File: config.mk
export PLATFORM = asap7
export DESIGN_NAME = dual_rail_rx
export DESIGN_NICKNAME = d
export VERILOG_FILES = /design/src/rtl/dual_rail_rx.sv
export SDC_FILE = /design/constraint.sdc
export NUM_CORES = 1
export LEC_CHECK = 0
export ABC_AREA = 1
export BUFFER_PORTS_ARGS = -buffer_cell BUFx4_ASAP7_75t_R
export CAP_MARGIN = 20
export CORE_ASPECT_RATIO = 2
export CORE_UTILIZATION = 30
export CORNER = TC
export CTS_CLUSTER_SIZE = 25
export DETAILED_ROUTE_END_ITERATION = 10
export SYNTH_ARGS = -nofsm -noshare
export SYNTH_HDL_FRONTEND = slang
export SYNTH_SLANG_ARGS = --single-unit
File: constraint.sdc
# times in ps, capacitances in fF
create_clock -name clk -period 720 [get_ports clk]
set_clock_uncertainty 15 [all_clocks]
set_input_delay 180 -clock clk [delete_from_list [all_inputs] [get_ports clk]]
set_output_delay 180 -clock clk [all_outputs]
set_load 3 [all_outputs]
File: src/rtl/dual_rail_rx.sv
// Complementary-pair (p/q) link receiver: decodes bits, assembles LSB-first words, one-entry output buffer.
// Optional per-word even parity bit enabled by defining DUAL_RAIL_PARITY_EN.
module dual_rail_rx #(
   parameter int WIDTH = 8,
   parameter int CNT_W = 8
) (
   input  logic             clk,
   input  logic             rst,
   input  logic             p,
   input  logic             q,
   output logic [WIDTH-1:0] data_out,
   output logic             data_valid,
   input  logic             data_ready,
   output logic             err_illegal,
   output logic             overflow,
`ifdef DUAL_RAIL_PARITY_EN
   output logic             parity_err,
`endif
   output logic [CNT_W-1:0] err_count
);

`ifdef DUAL_RAIL_PARITY_EN
   localparam int FRAME = WIDTH + 1;
`else
   localparam int FRAME = WIDTH;
`endif
   localparam int BC_W  = $clog2(FRAME + 1);
   localparam int IDX_W = $clog2(WIDTH);

   function automatic logic [CNT_W-1:0] sat_inc(input logic [CNT_W-1:0] c);
      return (&c) ? c : c + CNT_W'(1);
   endfunction

   logic             r_sp_p1, r_sq_p1;
   logic [BC_W-1:0]  r_bit_cnt;
   logic [WIDTH-1:0] r_shift;
   logic [WIDTH-1:0] r_data;
   logic             r_valid;
   logic             r_err_illegal;
   logic             r_overflow;
   logic [CNT_W-1:0] r_err_count;

   logic             w_bit_vld, w_bit, w_illegal, w_last;
   logic             w_word_ok, w_par_bad, w_load, w_drop, w_err;
   logic [IDX_W-1:0] w_idx;
   logic [WIDTH-1:0] w_shift_nxt;

   // Stage 1: raw p/q capture
   always_ff @(posedge clk or posedge rst) begin
      if (rst) begin
         r_sp_p1 <= 1'b0;
         r_sq_p1 <= 1'b0;
      end else begin
         r_sp_p1 <= p;
         r_sq_p1 <= q;
      end
   end

   // Stage 2: decode {sp,sq}; 10 = one, 01 = zero, 00 = idle, 11 = illegal
   assign w_bit_vld = r_sp_p1 ^ r_sq_p1;
   assign w_bit     = r_sp_p1;
   assign w_illegal = r_sp_p1 & r_sq_p1;
   assign w_last    = w_bit_vld && (r_bit_cnt == BC_W'(FRAME - 1));
   assign w_idx     = r_bit_cnt[IDX_W-1:0];

   always_comb begin
      w_shift_nxt = r_shift;
      if (w_bit_vld && (r_bit_cnt < BC_W'(WIDTH)))
         w_shift_nxt[w_idx] = w_bit;
   end

`ifdef DUAL_RAIL_PARITY_EN
   // The final frame bit is even parity over the data bits already in r_shift
   assign w_word_ok = w_last && ((^r_shift) == w_bit);
   assign w_par_bad = w_last && ((^r_shift) != w_bit);
`else
   assign w_word_ok = w_last;
   assign w_par_bad = 1'b0;
`endif

   assign w_load = w_word_ok & (~r_valid | data_ready);
   assign w_drop = w_word_ok & r_valid & ~data_ready;
   assign w_err  = w_illegal | w_drop | w_par_bad;

   always_ff @(posedge clk or posedge rst) begin
      if (rst) begin
         r_bit_cnt <= '0;
         r_shift   <= '0;
      end else begin
         r_shift <= w_shift_nxt;
         if (w_bit_vld && !w_last)
            r_bit_cnt <= r_bit_cnt + BC_W'(1);
         else
            r_bit_cnt <= '0;
      end
   end

   // Stage 3: holding register and error reporting
   always_ff @(posedge clk or posedge rst) begin
      if (rst) begin
         r_data        <= '0;
         r_valid       <= 1'b0;
         r_err_illegal <= 1'b0;
         r_overflow    <= 1'b0;
         r_err_count   <= '0;
      end else begin
         if (w_load)
            r_data <= w_shift_nxt;
         r_valid       <= w_load | (r_valid & ~data_ready);
         r_err_illegal <= w_illegal;
         r_overflow    <= w_drop;
         if (w_err)
            r_err_count <= sat_inc(r_err_count);
      end
   end

`ifdef DUAL_RAIL_PARITY_EN
   logic r_parity_err;

   always_ff @(posedge clk or posedge rst) begin
      if (rst) r_parity_err <= 1'b0;
      else     r_parity_err <= w_par_bad;
   end

   assign parity_err = r_parity_err;
`endif

   assign data_out    = r_data;
   assign data_valid  = r_valid;
   assign err_illegal = r_err_illegal;
   assign overflow    = r_overflow;
   assign err_count   = r_err_count;

endmodule

# After elaboration in Yosys (flattened, before gate mapping)
# Index checks and enable logic that the tools add are counted.
# Widths: inputs -> output; s select.
[totals]
reg_bits = 33
input_bits = 5
out_inout_bits = 19
elab_cells = 39
[classes]
addsub = 2
magnitude_cmp = 3
n_eq_ne = 1
n_mux = 5
bitwise_logic = 12
n_reduce_logical = 7
[op_table]
columns = ["operator", "n"]
rows = [
  ["$add 8x1->8 const B", 1],
  ["$bwmux 8", 1],
  ["$mux 8", 1],
  ["$reduce_and 8->1", 1],
  ["$and 1x1->1", 5],
  ["$add 4x1->4 const B", 1],
  ["$eq 4x3->1 const B", 1],
  ["$logic_and 1x1->1", 4],
  ["$lt 3x4->1 const B", 1],
  ["$lt 4x4->1 const B", 1],
  ["$mux 4", 1],
  ["$demux 1 s3", 1],
  ["$ge 3x1->1 const B", 1],
  ["$not 1->1", 3],
  ["$or 1x1->1", 3],
  ["$reduce_and 2->1", 1],
  ["$logic_not 1->1", 1],
  ["$mux 1", 1],
  ["$xor 1x1->1", 1],
]

# Depth between registers and ports, before layout
# Gate-level depths: netlist of the first run.
[logic_depth]
word_depth = 6
depth_mapped = 8
ltp_nobuf = 7

# Worst setup path after synthesis of the first run
# OpenSTA, ideal clock, no wires.
[synth_timing]
kind = "input -> register"
from = "input data_ready"
to = "register r_err_count[0], in the netlist err_count[0]"
setup_time_ps = 22.8
arrival_ps = 310.8
required_time_ps = 682.2
path_slack_ps = 371.4
stages = 5
path_buffers = 0
path_cell_list = "NOR2x1 INVx1 OAI21x1 NAND3x1 NAND2x2"
[synth_between]
elab_chain_len = 4
[synth_lines]
columns = ["element", "line", "text"]
rows = [
  ["from (decl)", "13", "input logic data_ready,"],
  ["$not 1->1", "82", "assign w_drop = w_word_ok & r_valid & ~data_ready;"],
  ["$and 1x1->1", "82", ""],
  ["$or 1x1->1", "83", "assign w_err = w_illegal | w_drop | w_par_bad;"],
  ["$reduce_and 2->1 (no line)", "-", ""],
  ["to (signal assigned)", "113", "r_err_count <= sat_inc(r_err_count);"],
  ["to (decl)", "41", "logic [CNT_W-1:0] r_err_count;"],
]
# No other way between the ends.
# A chain may end at the register's enable or synchronous reset.

# Worst setup path after layout of the first run
[layout_timing]
from = "register r_err_count[0], in the netlist err_count[0]"
to = "output err_count[0]"
[layout_rtl]
columns = ["element", "line", "text"]
rows = [
  ["to (decl)", "19", "output logic [CNT_W-1:0] err_count"],
]
# No word-level cell between the ends.

==> results of run 1 <==
==> through the flow <==
step / setup slack, ps / power [W] / utilization (%)
finish: 326 / 0.000175 / 38.4
global route: 317 / 0.000182 / 38.4
CTS: 325 / 0.000177 / 38.4
detailed placement: 330 / 0.000137 / 37.3
global placement: 334 / 0.000136 / 37.3
floorplan: 371 / 0.000121 / -
==> flip-flops by register name, summed over array words and instances, names as in the netlist <==
signal / flops
data_out: 8
err_count: 8
r_shift: 7
r_bit_cnt: 4
data_valid: 1
err_illegal: 1
overflow: 1
r_sp_p1: 1
r_sq_p1: 1
==> critical path, delay by kind of cell (launching register included) <==
kind	cells	cell delay [ps]
buffers and inverters	2	60
flip-flops	1	83
==> logic make-up (layout without fill, tap and decap cells) <==
kind of cell,after synthesis,in the layout,share of synthesized area (%)
AO/OA/AOI/OAI,30,30,12.6
XOR/XNOR,7,7,4.21
other,1,32,0.164
AND/OR/NAND/NOR,69,69,29.2
buffers and inverters,42,69,8.31
flip-flops,32,32,45.5
==> metal layers <==
| metal | up-vias | GRT usage, % | part of all wire [%] |
|---|---|---|---|
| M1 | 629 | - | - |
| M2 | 863 | 6.63 | 29 |
| M3 | 47 | 10.2 | 61 |
| M4 | 20 | 1.80 | 5.5 |
| M5 | 0 | 1.85 | 4.5 |
| M6 | 0 | 0 | 0 |
| M7 | - | 0 | 0 |
==> power by group <==
part / internal, W / switching [W]
clock: 0.0000223 / 0.0000177
combinational: 0.0000298 / 0.0000371
sequential: 0.0000582 / 0.00000939
total: 0.000110 / 0.0000642
==> synthesized netlist by cell type (2+ instances only) <==
cell type	instances	area share, %
AND3x1	3	0.98
AO21x1	4	1.3
AOI21x1	13	5.7
BUFx3	2	0.66
BUFx6f	2	1.1
DFFASRHQNx1	32	45
INVx1	34	5.6
INVx2	2	0.44
NAND2x1	11	3.6
NAND2x2	8	4.4
NAND3x1	8	4.8
NAND3x2	2	2.2
NOR2x1	28	9.2
NOR2x2	3	1.6
OAI21x1	12	5.2
OR3x1	2	0.66
OR4x2	2	0.87
XOR2x2	6	3.6
==> final timing paths <==
check / startpoint / end / slack [ps] / cells after the start
setup reg to reg: r_sp_p1$_DFF_PP0_ / err_count[5]$_DFFE_PP0P_ / 410 / 6
setup / recovery: err_count[0]$_DFFE_PP0P_ / err_count[0] / 326 / 2
max in group asynchronous: rst / r_shift[2]$_DFF_PP0_ / 511 / 3
min in group asynchronous: rst / data_out[1]$_DFFE_PP0P_ / 149 / 3
hold / removal: err_count[7]$_DFFE_PP0P_ / err_count[7]$_DFFE_PP0P_ / 41 / 1
hold reg to reg: err_count[7]$_DFFE_PP0P_ / err_count[7]$_DFFE_PP0P_ / 41 / 1
==> final cells by class <==
type | instances | area (um^2)
clock buffers | 7 | 0.860
clock inverters | 1 | 0.0729
fillers | 460 | 54.2
inverters | 37 | 1.68
multi-input cells | 106 | 12.3
flip-flops and latches | 32 | 12.1
well taps | 98 | 2.86
tie cells | 32 | 1.40
repair buffers | 24 | 2.43
==> summary.md, run 1 <==
| Metric | Value |
|---|---|
| Hold Fails Final Rpt | `0` |
| Final setup violation count | `0` |
| Most common cell after layout, fill and taps aside | `INVx1` |
| Diodes inserted | `0` |
| Fin cells | `337` |
| Largest net degree at the start of global routing | `33` |
| Maxcap violations | `0` |
| Final Cell Area | `33.7 um^2` |
| Fin crit period | `394 ps` |
| Synth Warn # | `1` |
| Drt first pass iters | `2` |
| Startpoint types | `flop` |
| Slew of the pin with the lowest slew margin | `99.2 ps` |
| Synth unique cells | `25` |
| Total grt overflow | `0` |
| Worst Setup End Kind | `output port` |
| Commonest register cell after synthesis | `DFFASRHQNx1` |
| Worst-case hold slack | `40.8 ps` |
| Row count | `49` |
| CP cell instances | `INVx1 -> BUFx4` |
| Fraction of layout cells with a size suffix above 1 | `24.7%` |
| CTS H-tree depth | `2` |
| CTS root buf | `BUFx4` |
| RSZ-0062 raised after global routing | `no` |
| Number of global-route vias before repair | `1540` |
| CP Data Required Time | `525 ps` |
| CTS Sinks | `32` |
| Max Fclk | `2540 MHz` |
| Post-Syn Instances | `181` |
| Setup Fix Bufs, Post-CTS | `0` |
| Pwr Density | `5180 mW/mm^2` |
| Routed len/inst | `1.19 um` |
| Global Route Usage Sum | `4.24%` |
| CP max stage cell | `DFFASRHQNx1` |
| Max-slew violations | `0` |
| Initial DRC count | `33` |
| Post-CTS Hold Buffers | `0` |
| WP data arrival | `199 ps` |
| Number of I/O port buffers | `23` |
| Worst path max stage delay | `83 ps` |
| #FFs+latches synth | `32` |
| CTS tree | `done` |
| Class of the worst hold path | `reg -> reg` |
| Maximum clock path buffer count | `2` |
| CTS resizes | `0` |
| Slew HR | `69.0%` |
| Die Width | `8.67 um` |
| Tcrit/Tclk final | `54.7%` |
| Setup TNS | `0 ps` |
| Seq/Total Area, Yosys | `45.5%` |
| Remaining DRCs | `0` |
| Asr flop ratio synth | `100%` |
| Detailed-route via count | `1559` |
| Core area | `87.9 um^2` |
| Cell area after synthesis | `26.7 um^2` |
| Status | `finished, final reports clean` |
| Nets@finish | `243` |
| ANT nets after route | `0` |
| Detail Route M3 WL | `244 um` |
| Placed insts | `329` |
| Pleak | `21.1 nW` |
| Average cell area after synthesis | `0.147 um^2` |
| Die H | `15.3 um` |
| Worst vdd ir | `1010 uV` |
| Final Wtd Congestion | `0.518` |
| CTS Buf Count | `5` |
| Critical Setup Path Class | `reg -> out` |
| Most frequent cells in the layout | `INVx1 (34), DFFASRHQNx1 (32), TIEHIx1 (32)` |
| IO Pins | `24` |
| Critical-path maximum fanout | `4` |
| Vias/cell | `4.63` |
| Placed Area | `32.8 um^2` |
| Worst-path clk slew | `21 ps` |
| M2 wire length | `115 um` |
| Post-DP HPWL | `332 um` |
| First-pass GRT wire length | `706 um` |
| Final wirelength | `402 um` |
| Starting Density | `30.4%` |
| Die area | `133 um^2` |
| M4 wire len | `22 um` |
| Synth-to-layout area growth | `26.4%` |
| Worst-Skew Late Latency | `55 ps` |
(Power assumes the default switching activity.)
==> run 2: changes to the inputs <==
clock period = 355 ps   (was 720 ps; I/O delays follow)
==> run 2 against run 1 <==
Net effect:
- setup slack worse by 270 ps
- clock-buffer cell count up 1
- clock power increased by 140%
- register-to-register slack got worse by 350 ps
- sequential share of layout area down 0.45 points
- critical endpoint unchanged
==> summary.md, run 2 (synthesized netlist as in run 1, its figures left out) <==
| Metric | Value |
|---|---|
| Status | `finished, final reports clean` |
| RSZ-0062 raised after global routing | `no` |
| CTS root buf | `BUFx4` |
| Synth-to-layout area growth | `28.0%` |
| Worst vdd ir | `1860 uV` |
| Pleak | `21.8 nW` |
| Nets@finish | `246` |
| Most common cell after layout, fill and taps aside | `INVx1` |
| Post-CTS Hold Buffers | `0` |
| Class of the worst hold path | `in -> reg` |
| Final setup violation count | `0` |
| CTS resizes | `0` |
| Startpoint types | `flop` |
| Die area | `133 um^2` |
| CP Data Required Time | `251 ps` |
| Critical path startpoint | `err_count[0]$_DFFE_PP0P_` |
| WHS Path Cells | `1` |
| ANT nets after route | `0` |
| Total grt overflow | `0` |
| Worst-Skew Late Latency | `55 ps` |
| Diodes inserted | `0` |
| Placed insts | `332` |
| IO Pins | `24` |
| Fin util | `38.9%` |
| Die H | `15.3 um` |
| Row count | `49` |
| Vias/cell | `4.51` |
| Max-slew violations | `0` |
| Initial DRC count | `22` |
| Final Wtd Congestion | `0.511` |
| Final wirelength | `400 um` |
| Global Route Usage Sum | `4.17%` |
| Remaining DRCs | `0` |
| Fraction of layout cells with a size suffix above 1 | `25.6%` |
| Routed len/inst | `1.18 um` |
| Worst Setup End Kind | `output port` |
| Fin cells | `340` |
| Hold_sp | `p` |
| Hold Fails Final Rpt | `0` |
| Pwr Density | `10800 mW/mm^2` |
| Worst-path clk slew | `21 ps` |
| Fin crit period | `302 ps` |
| Slew of the pin with the lowest slew margin | `96.0 ps` |
| CTS tree | `done` |
| Maximum clock path buffer count | `2` |
| WP data arrival | `198 ps` |
| Pre-CTS WS | `57.1 ps` |
| Max Fclk | `3310 MHz` |
| First-pass GRT wire length | `695 um` |
| Die Width | `8.67 um` |
| Maxcap violations | `0` |
| Critical-path maximum fanout | `4` |
| Critical Setup Path Class | `reg -> out` |
| Post-DP HPWL | `328 um` |
| Most frequent cells in the layout | `INVx1 (34), DFFASRHQNx1 (32), TIEHIx1 (32)` |
| Starting Density | `30.4%` |
| Tcrit/Tclk final | `85.1%` |
| CTS H-tree depth | `2` |
| Setup WS post-layout | `53.0 ps` |
| CTS Buf Count | `5` |
| Number of global-route vias before repair | `1584` |
| Drt first pass iters | `2` |
| Reg2reg start | `err_count[0]$_DFFE_PP0P_` |
| Number of I/O port buffers | `23` |
| Largest net degree at the start of global routing | `33` |
| Setup TNS | `0 ps` |
| Setup Fix Bufs, Post-CTS | `0` |
| CTS Sinks | `32` |
| Slew HR | `70.0%` |
| Core area | `87.9 um^2` |
| Detailed-route via count | `1532` |
| Worst reg-to-reg path cell count | `7` |
-- run 2: changes by cell type in the layout (fill, tap and decap cells not counted) --
| cell | change |
|---|---|
| BUFx3 | +3 |
| BUFx10 | +2 |
| BUFx8 | -1 |
| INVx3 | -1 |
-- run 2: routing by layer --
| layer | routed length, um | share of wire, % | vias to the layer above | global-route usage, % |
|---|---|---|---|---|
| M2 | 118 | 30 | 834 | 6.35 |
| M7 | 0 | 0 | - | 0 |
| M5 | 16 | 4.0 | 0 | 1.66 |
| M6 | 0 | 0 | 0 | 0 |
| M1 | - | - | 635 | - |
| M4 | 22 | 5.5 | 22 | 1.87 |
| M3 | 243 | 61 | 41 | 10.2 |
-- run 2: area by class of cell --
type,instances,area (um^2)
fill,453,53.7
multi-input combinational,106,12.3
sequential,32,12.1
tap,98,2.86
timing repair buffer,27,2.70
inverter,37,1.68
tie,32,1.40
clock buffer,8,1.09
-- run 2: critical path: stages, from the launching register on --
cell         delay, ps
DFFASRHQNx1         83
INVx1               26
BUFx4               33
-- run 2: per-stage QoR --
stage	instance area, um^2	hold slack, ps	power, W
floorplan	28.0	38.8	0.000246
global placement	33.1	41.4	0.000278
detailed placement	33.1	41.5	0.000278
CTS	34.1	24.3	0.000372
global route	34.1	20.8	0.000384
finish	34.1	25.2	0.000368
-- run 2: report_power, final --
| part | switching [W] | internal (W) | leakage (nW) | total, W |
|---|---|---|---|---|
| clock | 0.0000361 | 0.0000582 | 1.45 | 0.0000943 |
| sequential | 0.0000173 | 0.000118 | 5.30 | 0.000135 |
| combinational | 0.0000771 | 0.0000616 | 15.1 | 0.000139 |
-- run 2: worst paths after layout --
kind	slack, ps	end
max in group asynchronous	238	data_out[3]$_DFFE_PP0P_
setup / recovery	53	err_count[0]
setup reg to reg	64	err_count[5]$_DFFE_PP0P_
hold / removal	25	r_sp_p1$_DFF_PP0_
min in group asynchronous	58	err_count[7]$_DFFE_PP0P_
hold reg to reg	41	err_count[7]$_DFFE_PP0P_
==> run 3: changes to the inputs <==
==> constraint.sdc (replaced) <==
# times in ps, capacitances in fF
create_clock -name clk -period 355 [get_ports clk]
set_clock_uncertainty 15 [all_clocks]
set_input_delay 17.75 -clock clk [delete_from_list [all_inputs] [get_ports clk]]
set_output_delay 17.75 -clock clk [all_outputs]
set_load 3 [all_outputs]
==> run 3 against run 2 <==
Net effect:
- via count up 3.9%
- routed wire length up 6.8%
- clock power down 20%
- worst hold slack worse by 21 ps
- critical path depth up 4
- sequential share of layout area down 0.076 points
- setup slack better by 2.3 ps
- largest cell class unchanged
==> summary.md, run 3 (synthesized netlist as in run 1, its figures left out) <==
| Metric | Value |
|---|---|
| Maxcap violations | `0` |
| Most frequent cells in the layout | `INVx1 (34), DFFASRHQNx1 (32), TIEHIx1 (32)` |
| Fin cells | `345` |
| Startpoint types | `flop` |
| CP cell instances | `NOR3x1 -> INVx1 -> NOR2x2 -> AOI21x1 -> OAI21x1 -> NAND2x2` |
| Worst reg-to-reg path cell count | `6` |
| Post-DP HPWL | `334 um` |
| Global Route Usage Sum | `4.39%` |
| Class of the worst hold path | `in -> async` |
| Pleak | `21.5 nW` |
| Fraction of layout cells with a size suffix above 1 | `27.1%` |
| RSZ-0062 raised after global routing | `no` |
| Final Wtd Congestion | `0.500` |
| Critical Setup Path Class | `reg -> reg` |
| Worst path buffer plus inverter count | `1` |
| Diodes inserted | `0` |
| Instance count on the critical path | `6` |
| IO Pins | `24` |
| Worst path max stage delay | `88 ps` |
| Synth-to-layout area growth | `28.3%` |
| CP Data Required Time | `377 ps` |
| First-pass GRT wire length | `728 um` |
| CTS root buf | `BUFx4` |
| Delay-heaviest family, CP | `flip-flops` |
| Placed insts | `330` |
| ANT nets after route | `0` |
| Initial DRC count | `25` |
| Tcrit/Tclk final | `84.4%` |
| Most common cell after layout, fill and taps aside | `INVx1` |
| Routed len/inst | `1.24 um` |
| Remaining DRCs | `0` |
| Detailed-route via count | `1591` |
| Max Fclk | `3340 MHz` |
| Core area | `87.9 um^2` |
| Slew of the pin with the lowest slew margin | `103 ps` |
| Maximum clock path buffer count | `2` |
| Row count | `49` |
| Vias/cell | `4.61` |
| Final wirelength | `427 um` |
| Post-CTS Hold Buffers | `7` |
| Worst Setup End Kind | `flop` |
| CTS Sinks | `32` |
| CTS tree | `done` |
| Die area | `133 um^2` |
| Slew HR | `67.9%` |
| CP max stage cell | `DFFASRHQNx1` |
| Worst vdd ir | `1740 uV` |
| Setup Fix Bufs, Post-CTS | `0` |
| Final setup violation count | `0` |
| Total grt overflow | `0` |
| Max-slew violations | `0` |
| Largest net degree at the start of global routing | `33` |
| Number of global-route vias before repair | `1669` |
| CTS H-tree depth | `2` |
| R2r setup slk | `55 ps` |
| Fin crit period | `300 ps` |
| Starting Density | `30.4%` |
| CTS resizes | `0` |
| WP data arrival | `322 ps` |
| Die Width | `8.67 um` |
| Pwr Density | `10200 mW/mm^2` |
| Critical-path maximum fanout | `8` |
| Layout filler cell count | `454` |
| Setup TNS | `0 ps` |
| Worst-path clk slew | `20 ps` |
| Worst-Skew Late Latency | `55 ps` |
| Nets@finish | `251` |
| Status | `finished, final reports clean` |
| CTS Buf Count | `5` |
| Die H | `15.3 um` |
| Number of I/O port buffers | `23` |
| Hold Fails Final Rpt | `0` |
| Drt first pass iters | `2` |
[run 3: cell count changes in the layout (fill, tap and decap cells not counted)]
cell and change:
BUFx10 -2, BUFx3 -2, BUFx2 +9
[run 3: power by group]
part           leakage (nW)  switching, W  internal (W)
registers              5.30     0.0000186      0.000118
logic                  15.2     0.0000764     0.0000617
clock network         0.972     0.0000353     0.0000403
total                  21.5      0.000130      0.000220
[run 3: final timing paths]
check	from	end
setup / recovery	r_bit_cnt[0]$_DFF_PP0_	err_count[6]$_DFFE_PP0P_
hold / removal	rst	data_out[5]$_DFFE_PP0P_
setup reg to reg	r_bit_cnt[0]$_DFF_PP0_	err_count[6]$_DFFE_PP0P_
hold reg to reg	err_count[7]$_DFFE_PP0P_	err_count[7]$_DFFE_PP0P_
max in group asynchronous	rst	r_shift[3]$_DFF_PP0_
min in group clk	data_ready	data_valid$_DFF_PP0_
[run 3: per-stage QoR]
step | area, um^2 | worst slack, ps | util [%] | hold slack [ps] | power (W)
after detailed placement | 32.9 | 54.8 | 37.4 | 15.4 | 0.000277
final | 34.2 | 55.2 | 38.9 | 4.24 | 0.000350
after CTS | 34.2 | 55.1 | 38.9 | 3.89 | 0.000354
after global routing | 34.2 | 43.6 | 38.9 | 3.66 | 0.000365
after floorplan | 28.0 | 81.5 | - | -7.63 | 0.000246
after global placement | 32.9 | 57.3 | 37.4 | 15.4 | 0.000277
[run 3: final cells by class]
cell class | instances | area (um^2) | share of cell area [%]
Multi-Input combinational cell | 106 | 12.3 | 35.9
Sequential cell | 32 | 12.1 | 35.4
Timing Repair Buffer | 32 | 3.03 | 8.86
Tap cell | 98 | 2.86 | 8.35
Inverter | 37 | 1.68 | 4.90
Tie cell | 32 | 1.40 | 4.09
Clock buffer | 8 | 0.831 | 2.43
[run 3: per-layer routing]
layer,up-vias,global-route usage [%],routed length [um]
M2,879,6.35,130
M6,0,0,0
M3,45,11.0,255
M7,-,0,0
M4,22,1.62,23
M5,0,2.10,18
M1,645,-,-
[run 3: tightest hold or removal path, delay by kind of cell]
kind	cells	cell delay [ps]
buffers and inverters	4	90
